### src/rtl/micro_seq_pkg.sv
// Shared types and constants for the micro-sequencer slice: the sequencer
// state enum, opcode field position, HALT opcode and address widths.
package micro_seq_pkg;

   localparam int INSTR_W = 22;
   localparam int OPC_MSB = 21;
   localparam int OPC_LSB = 18;
   localparam int UPC_W   = 8;
   localparam int SLOT_W  = 4;

   localparam logic [OPC_MSB-OPC_LSB:0] OPC_HALT = 4'b1111;

   typedef enum logic [1:0] {
      IDLE = 2'd0,
      EXEC = 2'd1,
      HALT = 2'd2
   } seqState_e;

   // Pull the opcode field out of a macro-instruction word.
   function automatic logic [OPC_MSB-OPC_LSB:0] opcodeOf(input logic [INSTR_W-1:0] instr);
      return instr[OPC_MSB:OPC_LSB];
   endfunction

endpackage

### src/rtl/micro_sequencer_prefetch_buf.sv
// One-entry instruction prefetch buffer (module instr_prefetch_buf). Holds a
// macro-instruction accepted while a routine is still running so the next
// routine can start without an IDLE bubble. Push only happens while empty
// and pop only while full, so the two never coincide.
module instr_prefetch_buf
   import micro_seq_pkg::*;
(
   input  logic               clk,
   input  logic               reset,
   input  logic               push_i,
   input  logic               pop_i,
   input  logic [INSTR_W-1:0] data_i,
   output logic               full_o,
   output logic [INSTR_W-1:0] data_o
);

   logic               full_q;
   logic [INSTR_W-1:0] data_q;

   // Capture on push, release on pop; reset leaves the buffer empty.
   always_ff @(posedge clk or posedge reset) begin
      if (reset) begin
         full_q <= 1'b0;
         data_q <= '0;
      end else if (push_i) begin
         full_q <= 1'b1;
         data_q <= data_i;
      end else if (pop_i) begin
         full_q <= 1'b0;
      end
   end

   assign full_o = full_q;
   assign data_o = data_q;

endmodule

### src/rtl/micro_sequencer.sv
// Micro-sequencer: accepts macro-instructions, steps a microcode address
// through the 16-entry slot selected by the opcode, and parks in HALT on the
// HALT opcode. Build option MICRO_SEQUENCER_PREFETCH_EN adds a one-entry
// prefetch buffer so back-to-back routines run with no IDLE bubble.
module micro_sequencer
   import micro_seq_pkg::*;
(
   input  logic               clk,
   input  logic               reset,
   input  logic [INSTR_W-1:0] instr_in,
   input  logic               instr_valid,
   output logic               instr_ready,
   input  logic               ucode_last,
   input  logic               stall,
   output logic [UPC_W-1:0]   upc_addr,
   output logic               uinstr_valid,
   output logic [INSTR_W-1:0] instr_q,
   output logic               busy,
   output logic               halted,
   output logic               err_overrun
);

   seqState_e          state_q, state_d;
   logic [UPC_W-1:0]   upc_q, upc_d;
   logic [INSTR_W-1:0] instrLat_q, instrLat_d;
   logic               errOverrun_q, errOverrun_d;

   logic               accept;
   logic               slotEnd;
   logic               routineEnd;
   logic               startValid;
   logic [INSTR_W-1:0] startInstr;

`ifdef MICRO_SEQUENCER_PREFETCH_EN
   logic               bufFull;
   logic               bufPush;
   logic               bufPop;
   logic [INSTR_W-1:0] bufData;

   // A transfer during EXEC is parked unless the routine ends on the same
   // edge, in which case it is started directly instead.
   assign bufPush = accept && (state_q == EXEC) && !routineEnd;
   assign bufPop  = routineEnd && bufFull;

   instr_prefetch_buf uPrefetchBuf (
      .clk    (clk),
      .reset  (reset),
      .push_i (bufPush),
      .pop_i  (bufPop),
      .data_i (instr_in),
      .full_o (bufFull),
      .data_o (bufData)
   );
`endif

   assign accept     = instr_valid && instr_ready;
   assign slotEnd    = (upc_q[SLOT_W-1:0] == {SLOT_W{1'b1}});
   assign routineEnd = (state_q == EXEC) && !stall && (ucode_last || slotEnd);

   // State register.
   always_ff @(posedge clk or posedge reset) begin
      if (reset) begin
         state_q <= IDLE;
      end else begin
         state_q <= state_d;
      end
   end

   // Address, latched instruction and sticky overrun flag.
   always_ff @(posedge clk or posedge reset) begin
      if (reset) begin
         upc_q        <= '0;
         instrLat_q   <= '0;
         errOverrun_q <= 1'b0;
      end else begin
         upc_q        <= upc_d;
         instrLat_q   <= instrLat_d;
         errOverrun_q <= errOverrun_d;
      end
   end

   // Next state: step or end the routine, then start a new one if an
   // instruction is available (fresh transfer or buffered entry).
   always_comb begin
      state_d      = state_q;
      upc_d        = upc_q;
      instrLat_d   = instrLat_q;
      errOverrun_d = errOverrun_q;
      startValid   = 1'b0;
      startInstr   = instr_in;
      case (state_q)
         IDLE: begin
            startValid = accept;
         end
         EXEC: begin
            if (routineEnd) begin
               state_d = IDLE;
               upc_d   = '0;
               if (slotEnd && !ucode_last) begin
                  errOverrun_d = 1'b1;
               end
`ifdef MICRO_SEQUENCER_PREFETCH_EN
               if (bufFull) begin
                  startValid = 1'b1;
                  startInstr = bufData;
               end else begin
                  startValid = accept;
               end
`endif
            end else if (!stall) begin
               upc_d = {upc_q[UPC_W-1:SLOT_W], upc_q[SLOT_W-1:0] + SLOT_W'(1)};
            end
         end
         HALT: begin
         end
         default: begin
            state_d = IDLE;
         end
      endcase
      if (startValid) begin
         instrLat_d = startInstr;
         if (opcodeOf(startInstr) == OPC_HALT) begin
            state_d = HALT;
            upc_d   = '0;
         end else begin
            state_d = EXEC;
            upc_d   = {opcodeOf(startInstr), {SLOT_W{1'b0}}};
         end
      end
   end

   // Outputs decoded from state; with prefetch the block keeps accepting
   // during EXEC until the buffer is occupied.
   always_comb begin
      instr_ready  = 1'b0;
      uinstr_valid = 1'b0;
      busy         = 1'b1;
      halted       = 1'b0;
      case (state_q)
         IDLE: begin
            instr_ready = 1'b1;
            busy        = 1'b0;
         end
         EXEC: begin
            uinstr_valid = 1'b1;
`ifdef MICRO_SEQUENCER_PREFETCH_EN
            instr_ready  = !bufFull;
`endif
         end
         HALT: begin
            halted = 1'b1;
         end
         default: begin
         end
      endcase
   end

   assign upc_addr    = upc_q;
   assign instr_q     = instrLat_q;
   assign err_overrun = errOverrun_q;

endmodule

### config.mk
export PLATFORM = asap7
export DESIGN_NAME = micro_sequencer
export DESIGN_NICKNAME = d
export VERILOG_FILES = /design/src/rtl/micro_seq_pkg.sv /design/src/rtl/micro_sequencer_prefetch_buf.sv /design/src/rtl/micro_sequencer.sv
export SDC_FILE = /design/constraint.sdc
export NUM_CORES = 1
export LEC_CHECK = 0
export BUFFER_PORTS_ARGS = -buffer_cell BUFx4_ASAP7_75t_R
export CAP_MARGIN = 30
export CELL_PAD_IN_SITES_DETAIL_PLACEMENT = 1
export CELL_PAD_IN_SITES_GLOBAL_PLACEMENT = 1
export CORE_ASPECT_RATIO = 0.6
export CORE_MARGIN = 1
export CORE_UTILIZATION = 42
export CORNER = TC
export DETAILED_ROUTE_END_ITERATION = 7
export PLACE_DENSITY = 0.87
export RECOVER_POWER = 50
export SLEW_MARGIN = 20
export SYNTH_ARGS = -nofsm -noshare
export SYNTH_HDL_FRONTEND = slang
export SYNTH_SLANG_ARGS = --single-unit
### constraint.sdc
# times in ps, capacitances in fF
create_clock -name clk -period 520 [get_ports clk]
set_clock_uncertainty 5 [all_clocks]
set_input_delay 52 -clock clk [delete_from_list [all_inputs] [get_ports clk]]
set_output_delay 52 -clock clk [all_outputs]
set_load 1 [all_outputs]
==> out/qor.yml <==
antenna_cells: 0
wl_per_cell_um: 1.66
grt_max_degree: 34
status: "complete, no violations"
multi_input_area_um2: 7.77
die_area_um2: 88.1
synth_comb_area_leader: "compound AO/OA/AOI/OAI gates"
clk_pin_slew_worst_paths_ps: 30
worst_slew_pin_slew_ps: 192
vias_per_cell: 5.65
core_um2: 50.7
fin_crit_sh: 0.647
cp_slowest_stage_delay_ps: 111
synth_compound_area_frac: 0.175
die_w_um: 11.5
rsz0062_at_grt: "false"
nets: 274
syn_avg_cell_area_um2: 0.150
path_cells: "AND3x1, NOR2x2, AO21x2, OA211x2"
synth_adder_area_share: 0
cts_buffers: 5
final_layout_size_suffix_gt1_frac: 0.520
crit_cells: 4
m2_length_um: 207
clkLatencyLatePin_ps: 52
grt_first_pass_wirelength_um: 766
critPathBufInv: 0
final_core_util: 0.623
cts.sinks: 33
final_cell_mix: "BUFx4, INVx1, DFFASRHQNx1, TIEHIx1, OA21x2"
synth_area_um2: 22.6
dr_wl_m3_um: 176
seq_area_frac_synth: 0.554
synth-seq-cells: 33
crit_required_ps: 562
postCtsSetupBuffers: 0
hp-class: "input port to flop"
first_global_vias: 1607
relSlewSlack: 0.399
hpwl_um: 382
finalSetupViolations: 0
arrival_ps: 379
cts.path.max_buffers: 2
root_buffer: "BUFx2"
dp_slack_ps: 256
layout_setup_ws_ps: 184
layout_commonest_cell: "BUFx4"
p_leak_nw: 24.3
htree_levels: 2
drv_cap: 0
tns_ps: 0
drt_iter0_drc: 13
initial_utilization: 0.445
crit_type: "flop to flop"
dieHeight_um: 7.68
grt_overflow: 0
yosys.area.top_type: "DFFASRHQNx1"
netlist_top_cells_area: "DFFASRHQNx1, OA21x2, OR2x2, INVx1, AO22x2"
seqCellArea_um2: 12.5
final.min_clock_period_ps: 336
cts_tree: "done"
io-pin-count: 62
synth-xor-area-share: 0
end_kind: "flop"
grt_util_all_layers: 0.0700
num_vias: 1628
gp_congestion: 0.521
area_growth_pct: 39.9
crit_path_max_fanout: 25
netlist.area_leader.share: 0.554
drtAntennaViolNets: 0
vdd_drop_max_mv: 3.83
cp_top_family: "simple AND/OR/NAND/NOR gates"
syn_inst: 151
wl_m4_um: 67
hold_viol_final: 0
highest_layer: "M5"
routed_wl_um: 477
cp-start-kind: "flop"
drc: 0
maxSlewViolCount: 0
hold_slack_ps: 18.3
r2r_cells: 4
p_per_area_mw_per_mm2: 11700
yosys_warnings: 1
fp-row-count: 20
synth_cell_type_count: 24
max_freq_ghz: 2.97
ctsHoldBuffers: 0
firstDrtPassIters: 2
min_delay_path_depth: 2
io_buffers: 61
cts_resized: 0
slowest_stage: "AND3x1"
synth-simple-area-share: 0.174
fillers: 382
==> layout make-up <==
cell class / count / area share
flip-flops and latches: 33 / 0.396
multi-input cells: 77 / 0.246
repair buffers: 62 / 0.199
inverters: 35 / 0.0498
tie cells: 33 / 0.0457
well taps: 40 / 0.0369
clock buffers: 8 / 0.0268
==> path summary, 6_finish.rpt <==
check                             start           to  slack [ps]
setup / recovery             state_q[1]  upc_addr[1]         184
hold / removal             instr_in[21]  upc_addr[7]          18
setup reg to reg             state_q[1]  upc_addr[1]         184
hold reg to reg             err_overrun  err_overrun          52
max in group asynchronous         reset   instr_q[0]         432
min in group asynchronous         reset   instr_q[3]          44
==> registers in the layout, indices dropped and copies added (netlist names) <==
signal / flops
instr_q: 22
upc_addr: 8
err_overrun: 1
state_q: 2
==> per-layer routing <==
layer | up-vias | GRT usage
M7 | - | 0
M6 | 0 | 0
M5 | 0 | 0.0305
M4 | 34 | 0.0453
M3 | 118 | 0.109
M2 | 849 | 0.166
M1 | 627 | -
==> stage by stage <==
step / std cells / power (mW) / instance area, µm²
after floorplan: 183 / 0.248 / 24.0
after global placement: 280 / 0.320 / 30.9
after detailed placement: 280 / 0.322 / 30.9
after CTS: 288 / 0.373 / 31.7
after global routing: 288 / 0.384 / 31.6
final: 288 / 0.370 / 31.6
==> where the power goes <==
| group | total (mW) | internal [mW] | switching, mW |
|---|---|---|---|
| combinational | 0.182 | 0.109 | 0.0735 |
| clock | 0.0523 | 0.0276 | 0.0247 |
| sequential | 0.135 | 0.121 | 0.0140 |
| total | 0.370 | 0.257 | 0.112 |
==> cell usage after synthesis (all sizes together) <==
library cell,count
AO221,1
INV,35
OR4,2
OA21,24
BUF,5
AND4,3
AO21,6
OR2,22
NAND2,3
AND2,2
OAI21,1
AND3,3
TIEHI,1
AO22,4
OA211,1
NOR2,5
DFFASRHQN,33
==> cell families (layout without fill, tap and decap cells) <==
group | after synthesis | count (layout)
AO/OA/AOI/OAI | 37 | 37
flip-flops | 33 | 33
buffers and inverters | 40 | 105
other | 1 | 33
AND/OR/NAND/NOR | 40 | 40
No activity file was read; power rests on OpenSTA's default activity.
